### config.mk
export PLATFORM = ihp-sg13g2
export DESIGN_NAME = ev20_return_stack
export DESIGN_NICKNAME = d
export VERILOG_FILES = /design/src/rtl/ev20_pkg.sv /design/src/rtl/ev20_rstack_mem.sv /design/src/rtl/ev20_return_stack.sv
export SDC_FILE = /design/constraint.sdc
export NUM_CORES = 1
export LEC_CHECK = 0
export BUFFER_PORTS_ARGS = -buffer_cell sg13g2_buf_4
export CAP_MARGIN = 40
export CELL_PAD_IN_SITES_DETAIL_PLACEMENT = 1
export CELL_PAD_IN_SITES_GLOBAL_PLACEMENT = 2
export CORE_ASPECT_RATIO = 0.9
export CORE_UTILIZATION = 30
export CTS_CLUSTER_SIZE = 8
export DETAILED_ROUTE_END_ITERATION = 6
export GPL_TIMING_DRIVEN = 0
export PLACE_DENSITY = 0.67
export SLEW_MARGIN = 20
export SYNTH_ARGS = -nofsm -noshare
export SYNTH_HDL_FRONTEND = slang
export SYNTH_SLANG_ARGS = --single-unit
### constraint.sdc
create_clock -name clk -period 1.9 [get_ports clk]
set_clock_uncertainty 0.1 [all_clocks]
set_input_delay 0.19 -clock clk [delete_from_list [all_inputs] [get_ports clk]]
set_output_delay 0.19 -clock clk [all_outputs]
set_load 0.05 [all_outputs]
### src/rtl/ev20_pkg.sv
// Shared EV20 definitions: address width, address type, return-stack default
// depth and the PC incrementer used by both the PC counter and the return stack.
package ev20_pkg;

  localparam int EV20_AW      = 11;
  localparam int RSTACK_DEPTH = 8;

  typedef logic [EV20_AW-1:0] ev20_addr_t;

  // Next sequential address; wraps modulo 2^EV20_AW (7FF -> 000).
  function automatic ev20_addr_t addr_inc(input ev20_addr_t a);
    return a + ev20_addr_t'(1);
  endfunction

endpackage

### src/rtl/ev20_rstack_mem.sv
// Return-stack storage: DEPTH x AW register array with one synchronous write
// port and one asynchronous read port (driven with the top-of-stack index).
module ev20_rstack_mem #(
  parameter int AW    = 11,
  parameter int DEPTH = 8,
  localparam int PW   = $clog2(DEPTH)
) (
  input  logic          clk,
  input  logic          i_we,
  input  logic [PW-1:0] i_waddr,
  input  logic [AW-1:0] i_wdata,
  input  logic [PW-1:0] i_raddr,
  output logic [AW-1:0] o_rdata
);

  logic [AW-1:0] r_mem [DEPTH];

  // Write the addressed entry on a qualified push.
  // NOTE: the array has no reset on purpose; entries are only read after being
  // written, and leaving reset off lets the array map onto plain registers/LUTRAM.
  always_ff @(posedge clk) begin
    if (i_we) begin
      r_mem[i_waddr] <= i_wdata;
    end
  end

  assign o_rdata = r_mem[i_raddr];

endmodule

### src/rtl/ev20_return_stack.sv
// EV20 hardware call/return stack. CALL pushes call_pc+1; RET pops it and
// presents it to the PC counter with a one-cycle preload strobe.
// Optional build macro EV20_RSTACK_WRAP_EN: when defined, a push while full
// overwrites the oldest entry (circular stack); otherwise the push is dropped.
// Both cases set the sticky ovf_err flag.
module ev20_return_stack
  import ev20_pkg::*;
#(
  parameter int AW    = EV20_AW,
  parameter int DEPTH = RSTACK_DEPTH,
  localparam int PW   = $clog2(DEPTH)
) (
  input  logic          clk,
  input  logic          res,
  input  logic          push,
  input  logic          pop,
  input  logic [AW-1:0] call_pc,
  input  logic          err_clr,
  output logic [AW-1:0] ret_addr,
  output logic          preload,
  output logic [PW:0]   count,
  output logic          full,
  output logic          empty,
  output logic          ovf_err,
  output logic          unf_err
);

  logic [PW-1:0] r_sp;
  logic [PW:0]   r_count;
  logic [AW-1:0] r_ret_addr;
  logic          r_preload;
  logic          r_ovf_err;
  logic          r_unf_err;

  logic          w_full;
  logic          w_empty;
  logic [PW-1:0] w_top_idx;
  logic [AW-1:0] w_top_data;
  logic [AW-1:0] w_push_data;
  logic          w_push_ok;
  logic          w_pop_ok;
  logic          w_replace;
  logic          w_pop_unf;
  logic          w_ovf_hit;
  logic          w_wrap;
  logic          w_we;
  logic [PW-1:0] w_waddr;

  assign w_full    = (r_count == (PW+1)'(DEPTH));
  assign w_empty   = (r_count == '0);
  assign w_top_idx = r_sp - PW'(1);

  // Return address computed with the shared incrementer when widths line up.
  generate
    if (AW == EV20_AW) begin : g_pkg_inc
      assign w_push_data = addr_inc(call_pc);
    end else begin : g_local_inc
      assign w_push_data = call_pc + AW'(1);
    end
  endgenerate

  // Classify this cycle's request into mutually exclusive stack operations.
  always_comb begin
    // NOTE: every signal gets a default before the conditional logic so no
    // path leaves it unassigned, which would otherwise infer a latch.
    w_push_ok = 1'b0;
    w_pop_ok  = 1'b0;
    w_replace = 1'b0;
    w_pop_unf = 1'b0;
    w_ovf_hit = 1'b0;
    if (push && pop) begin
      if (w_empty) begin
        w_pop_unf = 1'b1;
        w_push_ok = 1'b1;
      end else begin
        w_replace = 1'b1;
      end
    end else if (push) begin
      if (w_full) w_ovf_hit = 1'b1;
      else        w_push_ok = 1'b1;
    end else if (pop) begin
      if (w_empty) w_pop_unf = 1'b1;
      else         w_pop_ok  = 1'b1;
    end
  end

`ifdef EV20_RSTACK_WRAP_EN
  // Circular mode: overflowing push overwrites the oldest entry, which sits at sp.
  assign w_wrap = w_ovf_hit;
`else
  // Drop mode: overflowing push leaves the stack untouched.
  assign w_wrap = 1'b0;
`endif

  assign w_we    = w_push_ok | w_replace | w_wrap;
  assign w_waddr = w_replace ? w_top_idx : r_sp;

  ev20_rstack_mem #(
    .AW    (AW),
    .DEPTH (DEPTH)
  ) u_mem (
    .clk     (clk),
    .i_we    (w_we),
    .i_waddr (w_waddr),
    .i_wdata (w_push_data),
    .i_raddr (w_top_idx),
    .o_rdata (w_top_data)
  );

  // Stack pointer, occupancy, popped address/strobe and sticky error flags.
  // NOTE: sequential state uses non-blocking assignments so all registers
  // update together from pre-edge values.
  always_ff @(posedge clk or posedge res) begin
    if (res) begin
      r_sp       <= '0;
      r_count    <= '0;
      r_ret_addr <= '0;
      r_preload  <= 1'b0;
      r_ovf_err  <= 1'b0;
      r_unf_err  <= 1'b0;
    end else begin
      r_preload <= w_pop_ok | w_replace;
      if (w_pop_ok || w_replace) begin
        r_ret_addr <= w_top_data;
      end

      if (w_push_ok) begin
        r_sp    <= r_sp + PW'(1);
        r_count <= r_count + (PW+1)'(1);
      end else if (w_wrap) begin
        r_sp <= r_sp + PW'(1);
      end else if (w_pop_ok) begin
        r_sp    <= w_top_idx;
        r_count <= r_count - (PW+1)'(1);
      end

      // A new error in the same cycle as err_clr wins over the clear.
      if (w_ovf_hit)    r_ovf_err <= 1'b1;
      else if (err_clr) r_ovf_err <= 1'b0;
      if (w_pop_unf)    r_unf_err <= 1'b1;
      else if (err_clr) r_unf_err <= 1'b0;
    end
  end

  assign ret_addr = r_ret_addr;
  assign preload  = r_preload;
  assign count    = r_count;
  assign full     = w_full;
  assign empty    = w_empty;
  assign ovf_err  = r_ovf_err;
  assign unf_err  = r_unf_err;

endmodule

==> impl_metrics.toml, run 1 <==
[pwr]
pwr-share-clk_pct = 19.1
seq_power_share_pct = 49.8
vdd_drop_max_v = 0.01465
powerDensity_mw_per_mm2 = 856.6
switching_share_pct = 23.99
p_int_w = 0.007660
comb_power_share_pct = 31.1
switching_power_w = 0.002418
p_leak_nw = 1242
total_power_w = 0.01008

[placed_design]
place_inst = 525
finalWeightedCongestion = 0.4687
dp_hpwl_um = 14050
io_buffer_count = 35
dp_slack_ps = -353.6

[floorplan]
ios = 36
rows = 44
die_height_um = 203.1
tap_cells = 0
die_w_um = 221.8
initial_core_util_pct = 30.42
die-area_mm2 = 0.04505
fp.coreArea_mm2 = 0.03098

[layout]
num_antenna_cells = 0
drive_above_1_share_pct = 16.52
syn_to_final_growth_pct = 24.88
final_util_pct = 37.99
layout_commonest_cell = "dfrbpq_1"
instances_no_fill = 563
fillCellCount = 2024
nNetsFinal = 578
layout_common_cells = "dfrbpq_1, mux2_1, tiehi, buf_4, buf_1"

[timing]
maxSlewViolCount = 0
finalSetupViolCount = 0
fmax_mhz = 562.0
worst_slack_ps = 120.6
hold_viol_final = 0
drv_fanout = 1
fin_setup_tns_ps = 0
tightestPinTransition_ps = 447.2
rsz0062_at_grt = "false"
slew_headroom_pct = 82.16
period_minus_slack_ps = 1779
fin_crit_sh_pct = 93.65

[logic_synthesis]
yosysUniqueCellTypes = 32
yosys_warnings = 1
synth_cells = 379
synth_area_mm2 = 0.009422
synth_seq_area_share_pct = 56.67
ys_ff_latch = 109
syn_avg_cell_area_um2 = 24.86
ys.flop_type = "dfrbpq_1"

[cts]
worstSkewPairLatency_ps = 300
cts_tree = "done"
clock_path_buffers = 2
cts_buffers = 17
clk_pin_slew_ps = 30
htreeDepth = 4
numClockSinks = 109
cts_root_buf = "buf_8"

[detailed_routing]
viasPerCell = 5.892
metal2_length_um = 10020
vias = 3317
drt_iter0_drc = 131
metal3_length_um = 8814
dr_wl_metal4_um = 341
drc_errors = 0
wirelength_um = 19170
routedWlPerCell_um = 34.06
drtAntennaViolNets = 0
firstDrtPassIters = 4

[global_routing]
grt_pass1_vias = 3710
track_usage_pct = 5.802
antenna_found_initial = 0
grt_max_degree = 17
grt-ovfl-total = 0
grt_first_pass_wirelength_um = 28320

[worst_setup_path]
cp-start-kind = "flip-flop"
crit_path_end_kind = "flip-flop"
required_ps = 1980
regToRegSetupSlack_ps = 120
worstPathArrival_ps = 1860
worstPathMaxFanout = 8
path_class = "flip-flop to flip-flop"

[status]
status = "finished with violations"
violations = "fanout limit"

[flow_run]
max_cap_viol_count = 0

[min_path]
holdCritPathClass = "input port to flip-flop"
==> cell families (layout without fill, tap and decap cells) <==
kind of cell              count (synthesis)  in the layout  share of synthesized area, %
muxes                                   112            112                         26.23
DFF                                     109            109                         56.67
and+or+nand+nor                          66             66                         6.798
AOI/OAI and AO/OA                        39             39                         3.908
buffers and inverters                    36            133                         3.851
xor gates and xnor gates                 16             16                         2.465
other                                     1             88                       0.07703
==> cells in the mapped netlist (5+ instances only) <==
cell type / n / share of area, %
mux2_1: 90 / 17
nand3_1: 5 / 0.48
buf_8: 6 / 1.5
nor2_1: 7 / 0.54
mux4_1: 22 / 8.9
o21ai_1: 15 / 1.4
dfrbpq_1: 109 / 57
buf_2: 10 / 0.96
a21oi_1: 19 / 1.8
xnor2_1: 12 / 1.8
inv_1: 10 / 0.58
nand2_1: 18 / 1.4
nor3_1: 6 / 0.58
and2_1: 13 / 1.3
buf_1: 8 / 0.62
==> power groups by stage <==
stage | logic (W) | registers (W) | clock network, W
detailed placement | 0.00307 | 0.00505 | 0
global placement | 0.00293 | 0.00502 | 0
floorplan | 0.00205 | 0.00514 | 0
CTS | 0.00315 | 0.00503 | 0.00196
finish | 0.00314 | 0.00502 | 0.00193
global route | 0.00341 | 0.00511 | 0.00204
==> path summary, 6_finish.rpt <==
check                                         from                           to  depth (start not counted)
min in group asynchronous                      res      ret_addr[9]$_DFFE_PP0P_                          3
setup reg to reg              count[2]$_DFFE_PP0P_  u_mem.r_mem[2][9]$_DFFE_PP_                         12
max in group asynchronous                      res      ret_addr[7]$_DFFE_PP0P_                          5
hold / removal                                push          r_sp[1]$_DFFE_PP0P_                          4
hold reg to reg            ret_addr[0]$_DFFE_PP0P_      ret_addr[0]$_DFFE_PP0P_                          2
setup / recovery              count[2]$_DFFE_PP0P_  u_mem.r_mem[2][9]$_DFFE_PP_                         12
==> per-layer routing <==
layer | GRT usage [%] | vias to the layer above | part of all wire (%)
Metal1 | - | 1763 | -
Metal3 | 9.991 | 31 | 46
Metal4 | 0.2300 | 0 | 1.8
Metal5 | 0 | - | 0
Metal2 | 13.25 | 1523 | 52
==> registers in the layout, summed over array words and instances (netlist names) <==
name	cells
u_mem.r_mem	88
count	4
preload	1
r_sp	3
unf_err	1
ovf_err	1
ret_addr	11
==> area by class of cell <==
type / instances / area (um2) / share of cell area (%)
clock buffer: 17 / 749.3 / 6.369
inverter: 12 / 72.58 / 0.6168
buffer: 24 / 290.3 / 2.467
tie: 88 / 638.7 / 5.428
multi-input combinational: 233 / 3712 / 31.55
timing repair buffer: 77 / 945.3 / 8.034
sequential: 109 / 5342 / 45.40
clock inverter: 3 / 16.33 / 0.1388
==> stage by stage <==
stage | hold WS (ps) | cell area (um2)
2_1_floorplan | 198.5 | 10050
3_3_place_gp | 176.8 | 10560
3_5_place_dp | 184.1 | 10740
4_1_cts | 45.15 | 11680
5_1_grt | 67.26 | 11770
6_report | 59.70 | 11770
==> repair_timing <==
item,4_1_cts,5_1_grt
hold buffers,2,0
endpoints found under the setup margin,73,47
resized for setup,19,9
pin swaps,3,4
setup buffers,10,6
hold endpoints to repair,2,0
==> critical path, stage by stage (launching register included) <==
cell	delay, ps
dfrbpq_2	190
buf_8	80
buf_8	70
or4_2	220
inv_4	40
nor3_2	60
xor2_1	110
buf_4	100
buf_1	80
nor4_2	200
buf_8	140
buf_8	100
mux2_1	160
Power figures use the tool's default switching activity.
==> inputs of run 2 (changes only) <==
Settings changed: CORE_UTILIZATION 30 to 40, PLACE_DENSITY 0.67 to 0.83.
==> run 2 against run 1 <==
The flow still finishes with violations (fanout limit). Sequential power barely moved. Design area fell by 0.26%. Register-to-register slack got worse by 30 ps. Critical endpoint is now ret_addr[9]$_DFFE_PP0P_. Largest power group unchanged. Highest routed layer unchanged.
==> impl_metrics.toml, run 2 (same netlist as run 1, synthesis figures left out) <==
[detailed_routing]
wirelength_um = 18710
drt_iter0_drc = 139
viasPerCell = 5.995
drc_errors = 0
dr_wl_metal4_um = 122
vias = 3345
drtAntennaViolNets = 0
metal2_length_um = 10180
firstDrtPassIters = 4
routedWlPerCell_um = 33.52
metal3_length_um = 8406

[pwr]
switching_share_pct = 24.19
pwr-share-clk_pct = 19.1
p_int_w = 0.007648
vdd_drop_max_v = 0.005025
comb_power_share_pct = 31.1
total_power_w = 0.01009
seq_power_share_pct = 49.8
powerDensity_mw_per_mm2 = 859.8
switching_power_w = 0.002441
p_leak_nw = 756.3

[layout]
final-seq-area_mm2 = 0.005340
multiInputGateArea_mm2 = 0.003712
nNetsFinal = 573
syn_to_final_growth_pct = 24.55
fillCellCount = 1405
final_util_pct = 50.66
num_antenna_cells = 0
layout_common_cells = "dfrbpq_1, mux2_1, tiehi, buf_4, buf_1"
instances_no_fill = 558
largest_reg_flops = 88
layout_commonest_cell = "dfrbpq_1"
drive_above_1_share_pct = 16.31
regMostFlops = "u_mem.r_mem"

[timing]
finalSetupViolCount = 0
hold_viol_final = 0
tightestPinTransition_ps = 383.2
fin_setup_tns_ps = 0
rsz0062_at_grt = "false"
worst_slack_ps = 94.63
fin_crit_sh_pct = 95.02
fmax_mhz = 553.9
drv_fanout = 1
slew_headroom_pct = 84.72
maxSlewViolCount = 0
period_minus_slack_ps = 1805

[status]
status = "finished with violations"
violations = "fanout limit"

[floorplan]
die-area_mm2 = 0.03554
die_w_um = 196.8
rows = 38
fp.coreArea_mm2 = 0.02317
initial_core_util_pct = 40.67
die_height_um = 180.6
ios = 36
tap_cells = 0

[cts]
htreeDepth = 4
cts_root_buf = "buf_8"
cts_buffers = 17
numClockSinks = 109
worstSkewPairLatency_ps = 290
clk_pin_slew_ps = 30
clock_path_buffers = 2
cts_tree = "done"

[worst_setup_path]
crit_top_cell = "buf_2"
cp-start-kind = "flip-flop"
cp_top_family = "buffers and inverters"
crit_path_end_kind = "flip-flop"
worst_path_max_delay_cell = "mux4_1"
required_ps = 1970
worstPathMaxFanout = 8
worstPathArrival_ps = 1880
path_class = "flip-flop to flip-flop"
path_cells = "buf_1 > buf_2 > buf_2 > buf_2 > buf_1 > mux4_1 > a21oi_1 > o21ai_1"
crit_path_max_incr_delay_ps = 320
path_buf_inv = 5

[min_path]
holdCritPathClass = "input port to flip-flop"

[global_routing]
grt_max_degree = 17
grt_first_pass_wirelength_um = 28720
grt-ovfl-total = 0
grt_pass1_vias = 3766
antenna_found_initial = 0
track_usage_pct = 7.337

[placed_design]
finalWeightedCongestion = 0.4680
io_buffer_count = 35
dp_slack_ps = -288.2
place_inst = 525
dp_hpwl_um = 13810

[flow_run]
max_cap_viol_count = 0
run 2: cell count changes in the layout (fill, tap and decap cells not counted):
cell / before / now
buf_1: 32 / 28
buf_2: 17 / 16
buf_4: 40 / 39
buf_8: 11 / 12
dfrbpq_1: 108 / 109
dfrbpq_2: 1 / 0
run 2: power groups by stage:
stage                     clock (W)  sequential, W  combinational [W]
after detailed placement          0        0.00505            0.00305
after CTS                   0.00194        0.00503            0.00311
after global routing        0.00201        0.00512            0.00339
after global placement            0        0.00501            0.00290
after floorplan                   0        0.00514            0.00205
final                       0.00192        0.00503            0.00314
run 2: final timing paths:
kind	slack [ps]	start	endpoint	depth (start not counted)
worst max register to register	90	r_sp[0]$_DFFE_PP0P_	ret_addr[9]$_DFFE_PP0P_	8
worst min-delay path	80	push	r_sp[1]$_DFFE_PP0P_	4
max in group asynchronous	790	res	count[2]$_DFFE_PP0P_	5
worst min register to register	190	ret_addr[9]$_DFFE_PP0P_	ret_addr[9]$_DFFE_PP0P_	2
min in group asynchronous	380	res	r_sp[1]$_DFFE_PP0P_	3
worst max-delay path	90	r_sp[0]$_DFFE_PP0P_	ret_addr[9]$_DFFE_PP0P_	8
run 2: final cells by class:
type                    count  area share [%]
inverters                  12          0.6184
clock inverters             3          0.1391
clock buffers              17           6.385
multi-input cells         233           31.63
plain buffers              24           2.474
repair buffers             72           7.808
flip-flops and latches    109           45.50
tie cells                  88           5.442
run 2: stage by stage:
step	cell area [um2]	hold WS (ps)
after floorplan	10050	198.5
after global placement	10560	175.2
after detailed placement	10740	180.6
after CTS	11610	67.05
after global routing	11740	79.39
final	11740	82.03
run 2: worst register-to-register path: cells and delay by family, from the launching register on:
family / cells / stage delay [ps]
multiplexers: 1 / 320
AO/OA/AOI/OAI: 2 / 200
flip-flops: 1 / 170
buffers and inverters: 5 / 880
run 2: timing repair:
| action | in CTS | in global routing |
|---|---|---|
| hold buffers | 2 | 0 |
| resized for setup | 16 | 11 |
| pin swaps | 4 | 5 |
| hold endpoints to repair | 2 | 0 |
| setup buffers | 4 | 7 |
| endpoints found under the setup margin | 71 | 64 |
run 2: routing by layer:
layer | share of wire [%] | track usage, % | up-vias
Metal3 | 45 | 11.80 | 20
Metal1 | - | - | 1744
Metal4 | 0.65 | 0 | 0
Metal2 | 54 | 18.20 | 1581
Metal5 | 0 | 0 | -
==> inputs of run 3 (changes only) <==
Settings changed: PLACE_DENSITY 0.83 to 0.81, SYNTH_HIERARCHICAL set to 1.
==> run 3 against run 2 <==
The flow still finishes with violations (fanout limit). Design area rose by 3.0%. Critical path type unchanged. Synthesized cell count down 4.5%. Global-route usage decreased by 0.24 points. Routed wire length fell by 2.3%. Worst hold slack worse by 53 ps. Sequential power up 2%. Critical path depth increased by 5. Largest power group unchanged. Sequential share of layout area down 1.3 points. Register-to-register slack got worse by 50 ps. Combinational power increased by 41%. Setup slack lost 47 ps.
==> impl_metrics.toml, run 3 <==
[pwr]
p_leak_nw = 757.8
switching_share_pct = 24.66
seq_power_share_pct = 44.2
pwr-share-clk_pct = 17.4
p_int_w = 0.008723
powerDensity_mw_per_mm2 = 958.0
vdd_drop_max_v = 0.01733
switching_power_w = 0.002855
comb_power_share_pct = 38.4

[flow_run]
max_cap_viol_count = 0

[detailed_routing]
drtAntennaViolNets = 0
drt_iter0_drc = 131
wirelength_um = 18270
vias = 3213
routedWlPerCell_um = 32.81
firstDrtPassIters = 4
drc_errors = 0
viasPerCell = 5.768

[timing]
period_minus_slack_ps = 1853
fmax_mhz = 539.7
hold_viol_final = 0
fin_setup_tns_ps = 0
finalSetupViolCount = 0
drv_fanout = 1
worst_slack_ps = 47.23
maxSlewViolCount = 0
rsz0062_at_grt = "true"
slew_headroom_pct = 83.66
tightestPinTransition_ps = 409.8
fin_crit_sh_pct = 97.51

[layout]
largest_reg_flops = 88
layout_commonest_cell = "dfrbpq_1"
num_antenna_cells = 0
drive_above_1_share_pct = 19.93
instances_no_fill = 557
layout_common_cells = "dfrbpq_1, mux2_1, tiehi, buf_1, buf_4"
syn_to_final_growth_pct = 25.87
regMostFlops = "u_mem/r_mem"
final_area_mm2 = 0.01209
nNetsFinal = 560

[worst_setup_path]
required_ps = 1980
worstPathArrival_ps = 1930
crit_path_end_kind = "flip-flop"
cp-start-kind = "flip-flop"
r2r-end = "u_mem/r_mem[1][8]$_DFFE_PP_"
path_class = "flip-flop to flip-flop"
r2r_start = "count[2]$_DFFE_PP0P_"
r2r_cells = 13
regToRegSetupSlack_ps = 50
worstPathMaxFanout = 8

[floorplan]
rows = 38
initial_core_util_pct = 41.08
tap_cells = 0
ios = 36
die_height_um = 182.0
die_w_um = 198.3
fp.coreArea_mm2 = 0.02337
die-area_mm2 = 0.03609

[placed_design]
io_buffer_count = 34
place_inst = 505
place_area_mm2 = 0.01092
dp_slack_ps = -414.7
finalWeightedCongestion = 0.4661
dp_hpwl_um = 13590

[logic_synthesis]
synthDominantCellAreaShare_pct = 55.61
synthMostInstantiatedCell = "dfrbpq_1"
yosysUniqueCellTypes = 36
synth_cells = 362
synth_area_mm2 = 0.009602
synth_top_cell_by_area = "dfrbpq_1"
ys_ff_latch = 109
synth_area_leaders = "dfrbpq_1, mux2_1, mux4_1"
synth_seq_area_share_pct = 55.61
syn_avg_cell_area_um2 = 26.52
yosys_warnings = 4
ys.flop_type = "dfrbpq_1"
synth_common_cells = "dfrbpq_1, mux2_1, mux4_1"

[global_routing]
grt-ovfl-total = 0
grt_first_pass_wirelength_um = 27910
track_usage_pct = 7.101
grt_max_degree = 17
grt_pass1_vias = 3694
antenna_found_initial = 0

[status]
status = "finished with violations"
violations = "fanout limit"

[cts]
htreeDepth = 4
clock_path_buffers = 2
clk_pin_slew_ps = 30
cts_root_buf = "buf_8"
worstSkewPairLatency_ps = 300
numClockSinks = 109
cts_buffers = 17
cts_tree = "done"

[min_path]
holdCritPathClass = "input port to asynchronous set/reset pin"
run 3: changes by cell type after synthesis, sizes merged, moves of 8 or more:
cell	change
a21oi	-15
and2	-11
mux2	+23
nand2	-8
nand2b	+9
run 3: cells by family after synthesis:
group	count (synthesis)	synth area share [%]
muxes	135	30.29
DFF	109	55.61
and+or+nand+nor	53	5.083
buffers and inverters	28	4.308
AOI/OAI and AO/OA	18	1.907
xor gates and xnor gates	18	2.721
other	1	0.07559
run 3: worst max-delay path: stages (launching register included):
cell and delay [ps]:
dfrbpq_2 200, buf_16 80, buf_4 100, nor4_2 50
nand2b_2 130, inv_4 50, nand3_1 130, xnor2_1 150
buf_1 100, nor2_1 110, nand2b_1 110, buf_4 120
buf_4 140, mux2_1 160
run 3: area by class of cell:
cell class | instances | area, um2
Clock inverter | 3 | 16.33
Fill cell | 1395 | 11290
Timing Repair Buffer | 76 | 950.7
Multi-Input combinational cell | 224 | 3874
Tie cell | 88 | 638.7
Clock buffer | 29 | 836.4
Buffer | 19 | 372.0
Sequential cell | 109 | 5343
Inverter | 9 | 54.43
run 3: metrics by stage:
stage	hold slack, ps	total power [W]	utilization, %
after floorplan	189.9	0.008335	-
after global placement	181.2	0.009225	46.03
after detailed placement	204.0	0.009469	46.71
after CTS	13.17	0.01157	50.93
after global routing	19.91	0.01208	51.71
final	29.35	0.01158	51.71
run 3: per-layer routing:
metal | wire length (um) | GRT usage (%) | vias to the layer above
Metal5 | 0 | 0 | -
Metal4 | 20 | 0 | 0
Metal3 | 8305 | 12.08 | 6
Metal2 | 9948 | 16.75 | 1487
Metal1 | - | - | 1720
run 3: power groups by stage:
stage | clock network, W | logic [W] | registers [W]
final | 0.00202 | 0.00444 | 0.00512
after CTS | 0.00205 | 0.00439 | 0.00513
after detailed placement | 0 | 0.00431 | 0.00516
after floorplan | 0 | 0.00307 | 0.00527
after global routing | 0.00213 | 0.00474 | 0.00521
after global placement | 0 | 0.00410 | 0.00513
run 3: worst max path at each step:
stage / from / endpoint / slack, ps / cells past startpoint
finish: count[2]$_DFFE_PP0P_ / u_mem/r_mem[1][8]$_DFFE_PP_ / 50 / 13
global route: count[2]$_DFFE_PP0P_ / u_mem/r_mem[1][8]$_DFFE_PP_ / -60 / 13
CTS: count[2]$_DFFE_PP0P_ / u_mem/r_mem[3][1]$_DFFE_PP_ / 10 / 12
detailed placement: count[2]$_DFFE_PP0P_ / u_mem/r_mem[2][8]$_DFFE_PP_ / -410 / 12
global placement: count[2]$_DFFE_PP0P_ / u_mem/r_mem[4][5]$_DFFE_PP_ / 120 / 10
floorplan: count[2]$_DFFE_PP0P_ / u_mem/r_mem[4][5]$_DFFE_PP_ / -100 / 10
run 3: timing repair:
action | in CTS | in global routing
resized for setup | 22 | 9
endpoints found under the setup margin | 87 | 79
hold buffers | 1 | 0
setup buffers | 4 | 15
pin swaps | 5 | 6
hold endpoints to repair | 1 | 0
